--- src/rtl/csr_access_unit.sv ---
// rtl/csr_access_unit.sv - CSR read-modify-write initiator between execute stage and CSR block
// Optional read-only write check enabled by defining CSR_ACCESS_CHECK_EN.
module csr_access_unit (
    input  logic        clk,
    input  logic        rst,
    input  logic        start,
    input  logic [31:0] instruction,
    input  logic [31:0] rs1Value,
    output logic        busy,
    output logic        done,
    output logic        illegal,
    output logic        rdWriteEnable,
    output logic [4:0]  rdIndex,
    output logic [31:0] rdData,
    output logic        csrReadEnable,
    output logic        csrWriteEnable,
    output logic [11:0] csrAddress,
    output logic [31:0] csrWriteData,
    input  logic [31:0] csrReadData
);

    typedef enum logic [2:0] {IDLE, READ, CAPTURE, WRITE, DONE} state_t;

    state_t      state;
    logic [1:0]  opKind;
    logic [31:0] operand;
    logic [31:0] oldValue;
    logic        readNeeded;
    logic        writeNeeded;

    logic [2:0]  decFunct3;
    logic [4:0]  decRs1;
    logic [4:0]  decRd;
    logic [31:0] decOperand;
    logic        decRead;
    logic        decWrite;
    logic        decIllegal;
    logic        readOnlyHit;
    logic        unusedOpcode;

    assign unusedOpcode = ^instruction[6:0];

    // Decode straight from the pipeline inputs; only used on the accepting cycle.
    always_comb begin
        decFunct3  = instruction[14:12];
        decRs1     = instruction[19:15];
        decRd      = instruction[11:7];
        decOperand = decFunct3[2] ? {27'b0, decRs1} : rs1Value;
        decRead    = !((decFunct3[1:0] == 2'b01) && (decRd == 5'd0));
        decWrite   = (decFunct3[1:0] == 2'b01) || (decRs1 != 5'd0);
`ifdef CSR_ACCESS_CHECK_EN
        readOnlyHit = decWrite && (instruction[31:30] == 2'b11);
`else
        readOnlyHit = 1'b0;
`endif
        decIllegal = (decFunct3[1:0] == 2'b00) || readOnlyHit;
    end

    function automatic logic [31:0] mergeValue(input logic [1:0]  kind,
                                               input logic [31:0] old,
                                               input logic [31:0] opnd);
        case (kind)
            2'b01:   return opnd;
            2'b10:   return old | opnd;
            default: return old & ~opnd;
        endcase
    endfunction

    always_ff @(posedge clk) begin
        if (rst) begin
            state          <= IDLE;
            opKind         <= 2'b00;
            operand        <= 32'h0;
            oldValue       <= 32'h0;
            readNeeded     <= 1'b0;
            writeNeeded    <= 1'b0;
            busy           <= 1'b0;
            done           <= 1'b0;
            illegal        <= 1'b0;
            rdWriteEnable  <= 1'b0;
            rdIndex        <= 5'd0;
            rdData         <= 32'h0;
            csrReadEnable  <= 1'b0;
            csrWriteEnable <= 1'b0;
            csrAddress     <= 12'h000;
            csrWriteData   <= 32'h0;
        end else begin
            // Strobes and completion flags are single-cycle pulses by default.
            csrReadEnable  <= 1'b0;
            csrWriteEnable <= 1'b0;
            done           <= 1'b0;
            illegal        <= 1'b0;
            rdWriteEnable  <= 1'b0;
            case (state)
                IDLE: begin
                    if (start) begin
                        opKind      <= decFunct3[1:0];
                        operand     <= decOperand;
                        oldValue    <= 32'h0;
                        readNeeded  <= decRead;
                        writeNeeded <= decWrite;
                        rdIndex     <= decRd;
                        csrAddress  <= instruction[31:20];
                        busy        <= 1'b1;
                        if (decIllegal) begin
                            state   <= DONE;
                            done    <= 1'b1;
                            illegal <= 1'b1;
                            rdData  <= 32'h0;
                        end else if (decRead) begin
                            state         <= READ;
                            csrReadEnable <= 1'b1;
                        end else begin
                            state          <= WRITE;
                            csrWriteEnable <= 1'b1;
                            csrWriteData   <= decOperand;
                        end
                    end
                end
                READ: begin
                    state <= CAPTURE;
                end
                CAPTURE: begin
                    oldValue <= csrReadData;
                    if (writeNeeded) begin
                        state          <= WRITE;
                        csrWriteEnable <= 1'b1;
                        csrWriteData   <= mergeValue(opKind, csrReadData, operand);
                    end else begin
                        state         <= DONE;
                        done          <= 1'b1;
                        rdWriteEnable <= (rdIndex != 5'd0);
                        rdData        <= csrReadData;
                    end
                end
                WRITE: begin
                    state         <= DONE;
                    done          <= 1'b1;
                    rdWriteEnable <= readNeeded && (rdIndex != 5'd0);
                    rdData        <= oldValue;
                end
                DONE: begin
                    state <= IDLE;
                    busy  <= 1'b0;
                end
                default: begin
                    state <= IDLE;
                    busy  <= 1'b0;
                end
            endcase
        end
    end

endmodule

--- config.mk ---
export PLATFORM = asap7
export DESIGN_NAME = csr_access_unit
export DESIGN_NICKNAME = d
export VERILOG_FILES = /design/src/rtl/csr_access_unit.sv
export SDC_FILE = /design/constraint.sdc
export NUM_CORES = 1
export LEC_CHECK = 0
export BUFFER_PORTS_ARGS = -buffer_cell BUFx2_ASAP7_75t_R
export CAP_MARGIN = 5
export CORE_MARGIN = 1
export CORE_UTILIZATION = 46
export CORNER = TC
export CTS_BUF_LIST = BUFx4_ASAP7_75t_R BUFx8_ASAP7_75t_R
export DETAILED_ROUTE_END_ITERATION = 7
export PLACE_DENSITY = 0.7
export SYNTH_ARGS = -nofsm -noshare
export SYNTH_HDL_FRONTEND = slang
export SYNTH_SLANG_ARGS = --single-unit
export TNS_END_PERCENT = 5
--- constraint.sdc ---
# times in ps, capacitances in fF
create_clock -name clk -period 450 [get_ports clk]
set_input_delay 90 -clock clk [delete_from_list [all_inputs] [get_ports clk]]
set_output_delay 90 -clock clk [all_outputs]
set_load 1 [all_outputs]
==> results.sh, run 1 <==
export IMPL_worst_pin_slew_ps=209
export IMPL_leakagePower_nw=128
export IMPL_ys_types=31
export IMPL_grt_overflow=0
export IMPL_first_iter_violations=281
export IMPL_wl_mm=2.75
export IMPL_outcome="complete, no violations"
export IMPL_ctsHtreeMaxLevel=4
export IMPL_synth_area_sq_um=123
export IMPL_grt_pass1_wl_mm=4.20
export IMPL_grt_max_degree=106
export IMPL_critPathCaptureType="flop"
export IMPL_num_rows=60
export IMPL_arrival_ps=444
export IMPL_setup_viol=0
export IMPL_avgSynthCellArea_sq_um=0.123
export IMPL_rsz0062_at_grt="false"
export IMPL_timing_final_crit_share=0.822
export IMPL_critPathLaunchType="flop"
export IMPL_final_nets=1224
export IMPL_finish_instance_area_sq_um=140
export IMPL_start_util=0.466
export IMPL_ys_ff_latch=158
export IMPL_grt_pass1_vias=8363
export IMPL_cp_buffers_inverters=1
export IMPL_fill_cells=1452
export IMPL_drc=0
export IMPL_maxSlewViolCount=0
export IMPL_num_io_pins=186
export IMPL_crit_path_max_incr_delay_ps=86
export IMPL_vdd_drop_max_uv=2670
export IMPL_cpMaxStageDelayCell="OA211x2"
export IMPL_finalHoldViolCount=0
export IMPL_drive_above_1_share=0.442
export IMPL_cts_made_buffers=17
export IMPL_synth_area_leaders="DFFHQNx1 37%, OA211x2 8.9%, NAND2x1 7.3%, INVx1 5.9%, OA21x2 5.2%"
export IMPL_drt_pass1_iter_count=4
export IMPL_clk_pin_slew_ps=19
export IMPL_routabilityCongestion=0.549
export IMPL_clock_latency_ps=81
export IMPL_ctsHoldBuffers=0
export IMPL_placed_area_sq_um=135
export IMPL_period_needed_ps=370
export IMPL_die_h_microns=18.4
export IMPL_final_common_cell="BUFx2"
export IMPL_root_buffer="BUFx4"
export IMPL_p_total_w=0.00107
export IMPL_timing_hold_ws_ps=38.0
export IMPL_setup_tns_ps=0
export IMPL_cp_required_ps=524
export IMPL_antennaDiodeCount=0
export IMPL_r2r_slack_ps=80
export IMPL_dp_hpwl_mm=1.83
export IMPL_cts_sinks=158
export IMPL_cellPowerDensity_nw_per_um2=7650
export IMPL_syn_inst=998
export IMPL_syn_num_nets=1097
export IMPL_ys_seq_area_frac=0.374
export IMPL_num_vias=9143
export IMPL_fp_dieArea_sq_um=337
export IMPL_synth_largest_area_cell="DFFHQNx1"
export IMPL_chipWidth_microns=18.4
export IMPL_track_usage=0.0959
export IMPL_worstHoldPathType="input port to flop"
export IMPL_critical_path_max_fanout=105
export IMPL_cts_tree="done"
export IMPL_critical_path_class="flop to flop"
export IMPL_drtAntennaViolNets=0
export IMPL_ys_async_sr_fraction=0
export IMPL_numPortBuffers=178
export IMPL_yosysWarnings=1
export IMPL_layout_common_cells="177 x BUFx2, 163 x INVx1, 156 x DFFHQNx1"
export IMPL_route_detailed_vias_per_inst=7.27
export IMPL_wire_per_inst_microns=2.19
export IMPL_drv_cap=0
export IMPL_synth_top_cell_area_share=0.374
export IMPL_skew_ps=5.55
export IMPL_fmax_mhz=2700
export IMPL_fp_coreArea_sq_um=264
export IMPL_clock_path_buffers=2
export IMPL_slew_headroom=0.346
export IMPL_ctsResizeCount=0
export IMPL_syn_to_final_growth_pct=13.9
export IMPL_crit_chain="NAND2x1 -> NOR2x1 -> BUFx6f -> OA211x2 -> AO21x1 -> OA21x2"
export IMPL_fin_util=0.531
export IMPL_postCtsSetupRepairBufs=0
export IMPL_synth_ff_type="DFFHQNx1"
export IMPL_crit_family="compound AO/OA/AOI/OAI gates"
[registers in the layout (all words and copies together) (netlist names), 2 cells and up]
signal / count
csrWriteData: 32
csrAddress: 12
state: 3
opKind: 2
oldValue: 32
rdData: 32
rdIndex: 5
operand: 32
[metal layers]
metal	up-vias	GRT usage	routed length (microns)
M1	3605	-	-
M2	4935	0.212	1030
M3	513	0.196	1370
M4	90	0.0383	284
M5	0	0.0220	70
M6	0	0	0
M7	-	0	0
[worst paths after layout]
| check | startpoint | end | cells past startpoint |
|---|---|---|---|
| max | state[0] | csrWriteData[0] | 6 |
| min | instruction[13] | illegal | 3 |
| max reg2reg | state[0] | csrWriteData[0] | 6 |
| min reg2reg | csrWriteData[11] | csrWriteData[11] | 1 |
[power breakdown]
part	leakage [nW]	total (W)	switching [W]	internal [W]
sequential	35.2	0.000488	0.0000236	0.000464
combinational	87.3	0.000259	0.000127	0.000132
clock	5.82	0.000327	0.000183	0.000144
total	128	0.00107	0.000334	0.000740
[worst reg2reg max path: stages, from the launching register on]
cell      delay (ps)
DFFHQNx1          76
NAND2x1           38
NOR2x1            25
BUFx6f            48
OA211x2          128
AO21x1            24
OA21x2            24
[cells by family after synthesis]
family,count (synthesis),synth area share
AOI/OAI and AO/OA,287,0.272
and+or+nand+nor,272,0.200
buffers and inverters,249,0.112
DFF,158,0.374
xor gates and xnor gates,32,0.0417
[Yosys cell counts, types with 13 or more instances]
cell type,number
INVx1,165
DFFHQNx1,158
NAND2x1,103
OA211x2,94
BUFx2,76
OA21x2,63
OR3x1,35
AO221x1,34
NOR2x1,34
AO21x1,32
AND2x2,31
AND3x2,28
AOI21x1,25
OR2x2,24
XOR2x2,19
AO32x1,18
XNOR2x2,13
[metrics by stage]
stage,setup WS (ps),cells
2_1_floorplan,141,998
3_3_place_gp,94.7,1226
3_5_place_dp,93.1,1226
4_1_cts,97.1,1258
5_1_grt,73.3,1258
6_report,80.0,1258
[cell type report]
class                   instances  area, sq um  area share
multi-input cells             591         63.3       0.451
flip-flops and latches        158         46.1       0.329
repair buffers                191         14.5       0.103
inverters                     166         7.30      0.0521
well taps                     120         3.50      0.0249
clock buffers                  17         2.90      0.0207
clock inverters                15         2.78      0.0198
Power figures use the tool's default switching activity.
==> inputs of run 2 (changes only) <==
--- a/config.mk
+++ b/config.mk
@@ -5,6 +5,7 @@
 export SDC_FILE = /design/constraint.sdc
 export NUM_CORES = 1
 export LEC_CHECK = 0
+export ABC_AREA = 1
 export BUFFER_PORTS_ARGS = -buffer_cell BUFx2_ASAP7_75t_R
 export CAP_MARGIN = 5
 export CORE_MARGIN = 1
@@ -12,7 +13,7 @@
 export CORNER = TC
 export CTS_BUF_LIST = BUFx4_ASAP7_75t_R BUFx8_ASAP7_75t_R
 export DETAILED_ROUTE_END_ITERATION = 7
-export PLACE_DENSITY = 0.7
+export PLACE_DENSITY = 0.69
 export SYNTH_ARGS = -nofsm -noshare
 export SYNTH_HDL_FRONTEND = slang
 export SYNTH_SLANG_ARGS = --single-unit
==> constraint.sdc (replaced) <==
# times in ps, capacitances in fF
create_clock -name clk -period 380 [get_ports clk]
set_input_delay 76 -clock clk [delete_from_list [all_inputs] [get_ports clk]]
set_output_delay 76 -clock clk [all_outputs]
set_load 1 [all_outputs]
==> run 2 against run 1 <==
- global-route usage down 0.13 points
- sequential cell count unchanged
- largest cell class unchanged
- non-clock buffer count up 9
- die area up 4.0%
- critical path type unchanged
- largest power group unchanged
==> results.sh, run 2 <==
export IMPL_outcome="complete, no violations"
export IMPL_clock_path_buffers=2
export IMPL_grt_pass1_wl_mm=4.22
export IMPL_ctsHtreeMaxLevel=4
export IMPL_chipWidth_microns=18.7
export IMPL_wl_m2_mm=1.14
export IMPL_r2r_slack_ps=56
export IMPL_setup_tns_ps=0
export IMPL_maxSlewViolCount=0
export IMPL_routabilityCongestion=0.533
export IMPL_wl_mm=2.69
export IMPL_critPathCaptureType="flop"
export IMPL_syn_num_nets=1146
export IMPL_startpoint="state[1]"
export IMPL_cts_made_buffers=17
export IMPL_slew_headroom=0.213
export IMPL_synth_most_common_cell="DFFHQNx1"
export IMPL_critPathLaunchType="flop"
export IMPL_dr_wl_m3_mm=1.15
export IMPL_layout_common_cells="177 x BUFx2, 158 x DFFHQNx1, 145 x NAND2x1"
export IMPL_leakagePower_nw=128
export IMPL_period_needed_ps=324
export IMPL_post_place_ws_ps=64.6
export IMPL_ctsHoldBuffers=0
export IMPL_min_to="csrAddress[4]"
export IMPL_worstHoldPathType="input port to flop"
export IMPL_num_rows=61
export IMPL_cts_sinks=158
export IMPL_fp_dieArea_sq_um=351
export IMPL_synth_area_leaders="DFFHQNx1 36%, OAI21x1 12%, NAND2x1 9.9%, AOI21x1 8.9%, NOR2x1 8.6%"
export IMPL_timing_final_crit_share=0.852
export IMPL_avgSynthCellArea_sq_um=0.123
export IMPL_synth_largest_area_cell="DFFHQNx1"
export IMPL_grt_max_degree=87
export IMPL_synth_area_sq_um=129
export IMPL_ctsResizeCount=0
export IMPL_syn_to_final_growth_pct=14.6
export IMPL_synth_ff_type="DFFHQNx1"
export IMPL_p_total_w=0.00126
export IMPL_cts_tree="done"
export IMPL_drt_pass1_iter_count=2
export IMPL_first_iter_violations=102
export IMPL_min_from="instruction[24]"
export IMPL_yosysWarnings=1
export IMPL_vdd_drop_max_uv=3560
export IMPL_synth_commonest_cells="158 x DFFHQNx1, 145 x NAND2x1, 130 x OAI21x1, 126 x NOR2x1, 103 x INVx1"
export IMPL_rr_startpoint="state[1]"
export IMPL_antennaDiodeCount=0
export IMPL_final_nets=1290
export IMPL_ys_types=26
export IMPL_ys_ff_latch=158
export IMPL_route_detailed_vias_per_inst=6.74
export IMPL_synth_top_cell_area_share=0.358
export IMPL_hold_depth=2
export IMPL_ys_seq_area_frac=0.358
export IMPL_placed_area_sq_um=142
export IMPL_drv_cap=0
export IMPL_ys_async_sr_fraction=0
export IMPL_clock_latency_ps=87
export IMPL_ff2ff_path_depth=6
export IMPL_fmax_mhz=3090
export IMPL_m4_wirelength_microns=211
export IMPL_drc=0
export IMPL_start_util=0.469
export IMPL_root_buffer="BUFx4"
export IMPL_cp_required_ps=444
export IMPL_finish_instance_area_sq_um=148
export IMPL_dp_hpwl_mm=1.92
export IMPL_critical_path_class="flop to flop"
export IMPL_track_usage=0.0946
export IMPL_fp_coreArea_sq_um=275
export IMPL_clk_pin_slew_ps=21
export IMPL_grt_overflow=0
export IMPL_setup_viol=0
export IMPL_die_h_microns=18.7
export IMPL_wire_per_inst_microns=2.03
export IMPL_num_vias=8937
export IMPL_fin_ws_ps=56.1
export IMPL_syn_inst=1047
export IMPL_drtAntennaViolNets=0
export IMPL_cellPowerDensity_nw_per_um2=8570
export IMPL_worst_pin_slew_ps=252
export IMPL_rsz0062_at_grt="false"
export IMPL_critical_path_max_fanout=86
export IMPL_postCtsSetupRepairBufs=0
export IMPL_grt_pass1_vias=8440
export IMPL_num_io_pins=186
export IMPL_drive_above_1_share=0.306
export IMPL_numPortBuffers=178
export IMPL_finalHoldViolCount=0
export IMPL_arrival_ps=388
export IMPL_skew_ps=14.0
export IMPL_reg2reg_to="operand[13]"
export IMPL_final_common_cell="BUFx2"
## run 2: changes by cell type after synthesis, moves of 19 or more
cell     delta
OAI21x1   +121
OA211x2    -92
AOI21x1    +73
XOR2x2     -19
BUFx2      -22
AND2x2     +21
AND3x2     -28
INVx1      -62
NOR2x1     +92
AO221x1    -34
NAND2x1    +42
OR2x2      -24
## run 2: worst max-delay path, cell delays in order, from the launching register on
cell and delay [ps]:
DFFHQNx1 82, INVx2 30, NOR2x2 25, NAND2x2 18
BUFx10 38, AO21x1 35, AND3x1 23
## run 2: worst max-delay path by stage
stage / endpoint
after floorplan: csrWriteData[10]
after global placement: rdData[10]
after detailed placement: rdData[10]
after CTS: rdData[17]
after global routing: operand[11]
final: operand[13]
## run 2: logic make-up (layout without fill, tap and decap cells)
logic type,after synthesis,after routing,synth area share
DFF,158,158,0.358
and+or+nand+nor,405,405,0.291
buffers and inverters,179,336,0.0852
AOI/OAI and AO/OA,305,305,0.266
## run 2: layer usage
layer | share of wire | vias up | global-route usage
M5 | 0.071 | 2 | 0.0434
M6 | 0 | 2 | 0
M7 | 0 | - | 0
M3 | 0.43 | 395 | 0.165
M1 | - | 3631 | -
M4 | 0.078 | 150 | 0.0291
M2 | 0.42 | 4757 | 0.232
## run 2: final cells by class
type,count,area (sq um)
timing repair buffer,200,15.7
inverter,104,4.61
clock inverter,15,2.93
fill,1537,127
tap,122,3.56
sequential,158,46.1
multi-input combinational,710,71.7
clock buffer,17,2.90
## run 2: stage by stage
step | utilization | std cells | hold slack (ps)
6_report | 0.537 | 1326 | 9.39
5_1_grt | 0.537 | 1326 | 7.42
4_1_cts | 0.537 | 1326 | 14.4
3_5_place_dp | 0.516 | 1294 | 58.8
3_3_place_gp | 0.516 | 1294 | 58.0
2_1_floorplan | - | 1047 | 56.6
## run 2: power breakdown
group | leakage, nW | switching, W | total (W) | internal (W)
sequential | 35.1 | 0.0000275 | 0.000573 | 0.000545
clock | 5.80 | 0.000218 | 0.000388 | 0.000171
combinational | 86.6 | 0.000174 | 0.000303 | 0.000129
total | 128 | 0.000419 | 0.00126 | 0.000845
==> inputs of run 3 (changes only) <==
--- a/config.mk
+++ b/config.mk
@@ -11,7 +11,7 @@
 export CORE_MARGIN = 1
 export CORE_UTILIZATION = 46
 export CORNER = TC
-export CTS_BUF_LIST = BUFx4_ASAP7_75t_R BUFx8_ASAP7_75t_R
+export CTS_BUF_LIST = BUFx8_ASAP7_75t_R BUFx16f_ASAP7_75t_R
 export DETAILED_ROUTE_END_ITERATION = 7
 export PLACE_DENSITY = 0.69
 export SYNTH_ARGS = -nofsm -noshare
==> run 3 against run 2 <==
- final cell count unchanged
- routed wire length up 0.48%
- critical path depth is 1 higher
- global-route usage rose by 0.054 points
- register-to-register slack improved by 7 ps
- critical path type unchanged
==> results.sh, run 3 (synthesized netlist as in run 2, its figures left out) <==
export IMPL_drive_above_1_share=0.306
export IMPL_setup_tns_ps=0
export IMPL_critical_path_class="flop to flop"
export IMPL_ctsHtreeMaxLevel=4
export IMPL_clock_path_buffers=2
export IMPL_numPortBuffers=178
export IMPL_start_util=0.469
export IMPL_timing_final_crit_share=0.833
export IMPL_grt_pass1_vias=8473
export IMPL_chipWidth_microns=18.7
export IMPL_cts_tree="done"
export IMPL_timing_hold_ws_ps=20.5
export IMPL_cellPowerDensity_nw_per_um2=9860
export IMPL_fp_coreArea_sq_um=275
export IMPL_critPathLaunchType="flop"
export IMPL_track_usage=0.0952
export IMPL_wl_mm=2.71
export IMPL_dr_wl_m3_mm=1.15
export IMPL_layout_common_cells="177 x BUFx2, 158 x DFFHQNx1, 145 x NAND2x1"
export IMPL_postCtsSetupRepairBufs=0
export IMPL_critPathCaptureType="flop"
export IMPL_period_needed_ps=316
export IMPL_fmax_mhz=3160
export IMPL_wl_m2_mm=1.15
export IMPL_arrival_ps=387
export IMPL_syn_to_final_growth_pct=16.8
export IMPL_wire_per_inst_microns=2.04
export IMPL_num_rows=61
export IMPL_skew_ps=6.44
export IMPL_root_buffer="BUFx8"
export IMPL_setup_viol=0
export IMPL_vdd_drop_max_uv=4420
export IMPL_clk_pin_slew_ps=14
export IMPL_num_vias=8978
export IMPL_fp_dieArea_sq_um=351
export IMPL_antennaDiodeCount=0
export IMPL_num_io_pins=186
export IMPL_cts_sinks=158
export IMPL_final_nets=1290
export IMPL_final_common_cell="BUFx2"
export IMPL_rsz0062_at_grt="false"
export IMPL_first_iter_violations=115
export IMPL_m4_wirelength_microns=202
export IMPL_route_detailed_vias_per_inst=6.77
export IMPL_dp_cells=1294
export IMPL_routabilityCongestion=0.533
export IMPL_outcome="complete, no violations"
export IMPL_worst_pin_slew_ps=243
export IMPL_drt_pass1_iter_count=4
export IMPL_ctsResizeCount=0
export IMPL_finalHoldViolCount=0
export IMPL_critical_path_max_fanout=33
export IMPL_leakagePower_nw=133
export IMPL_maxSlewViolCount=0
export IMPL_slew_headroom=0.242
export IMPL_fin_cells=1326
export IMPL_r2r_slack_ps=64
export IMPL_fin_util=0.547
export IMPL_drv_cap=0
export IMPL_grt_max_degree=87
export IMPL_cp_required_ps=451
export IMPL_grt_pass1_wl_mm=4.24
export IMPL_grt_overflow=0
export IMPL_drc=0
export IMPL_clock_latency_ps=78
export IMPL_ctsHoldBuffers=0
export IMPL_worstHoldPathType="input port to flop"
export IMPL_dp_hpwl_mm=1.92
export IMPL_drtAntennaViolNets=0
export IMPL_cts_made_buffers=17
export IMPL_die_h_microns=18.7
## run 3: cell types whose count changed in the layout (fill, tap and decap cells not counted), sizes merged
cell / previous run / this run
INV: 112 / 110
BUF: 217 / 219
## run 3: path summary, 6_finish.rpt
path,cells past startpoint,from,end
worst min-delay path,2,instruction[31],csrAddress[11]
worst max-delay path,7,state[2],rdData[16]
worst min register to register,1,operand[0],operand[0]
worst max register to register,7,state[2],rdData[16]
## run 3: where the power goes
part	internal [W]	total [W]	switching, W
sequential	0.000550	0.000578	0.0000275
clock	0.000353	0.000601	0.000248
combinational	0.000129	0.000303	0.000174
total	0.00103	0.00148	0.000449
## run 3: critical path, stage by stage (launching register included)
cell and delay, ps:
DFFHQNx1 71, NAND2x2 34, NOR2x2 45, BUFx6f 51, NAND2x1 36, OAI21x1 22
OAI21x1 23, NOR2x2 13
## run 3: per-stage QoR
| stage | worst slack, ps | total power, W | area (sq um) |
|---|---|---|---|
| 2_1_floorplan | 122 | 0.000837 | 129 |
| 3_3_place_gp | 66.9 | 0.000895 | 142 |
| 3_5_place_dp | 64.6 | 0.000897 | 142 |
| 4_1_cts | 72.0 | 0.00149 | 150 |
| 5_1_grt | 53.0 | 0.00152 | 150 |
| 6_report | 63.6 | 0.00148 | 150 |
## run 3: per-layer routing
layer  part of all wire  global-route usage
M7                    0                   0
M6                    0                   0
M5                0.073              0.0437
M4                0.075              0.0270
M3                 0.43               0.166
M2                 0.43               0.235
## run 3: final cells by class
cell class,count,area (sq um)
fillers,1520,124
clock buffers,19,5.95
repair buffers,200,15.7
inverters,104,4.61
well taps,122,3.56
multi-input cells,710,71.7
clock inverters,13,2.76
flip-flops and latches,158,46.1
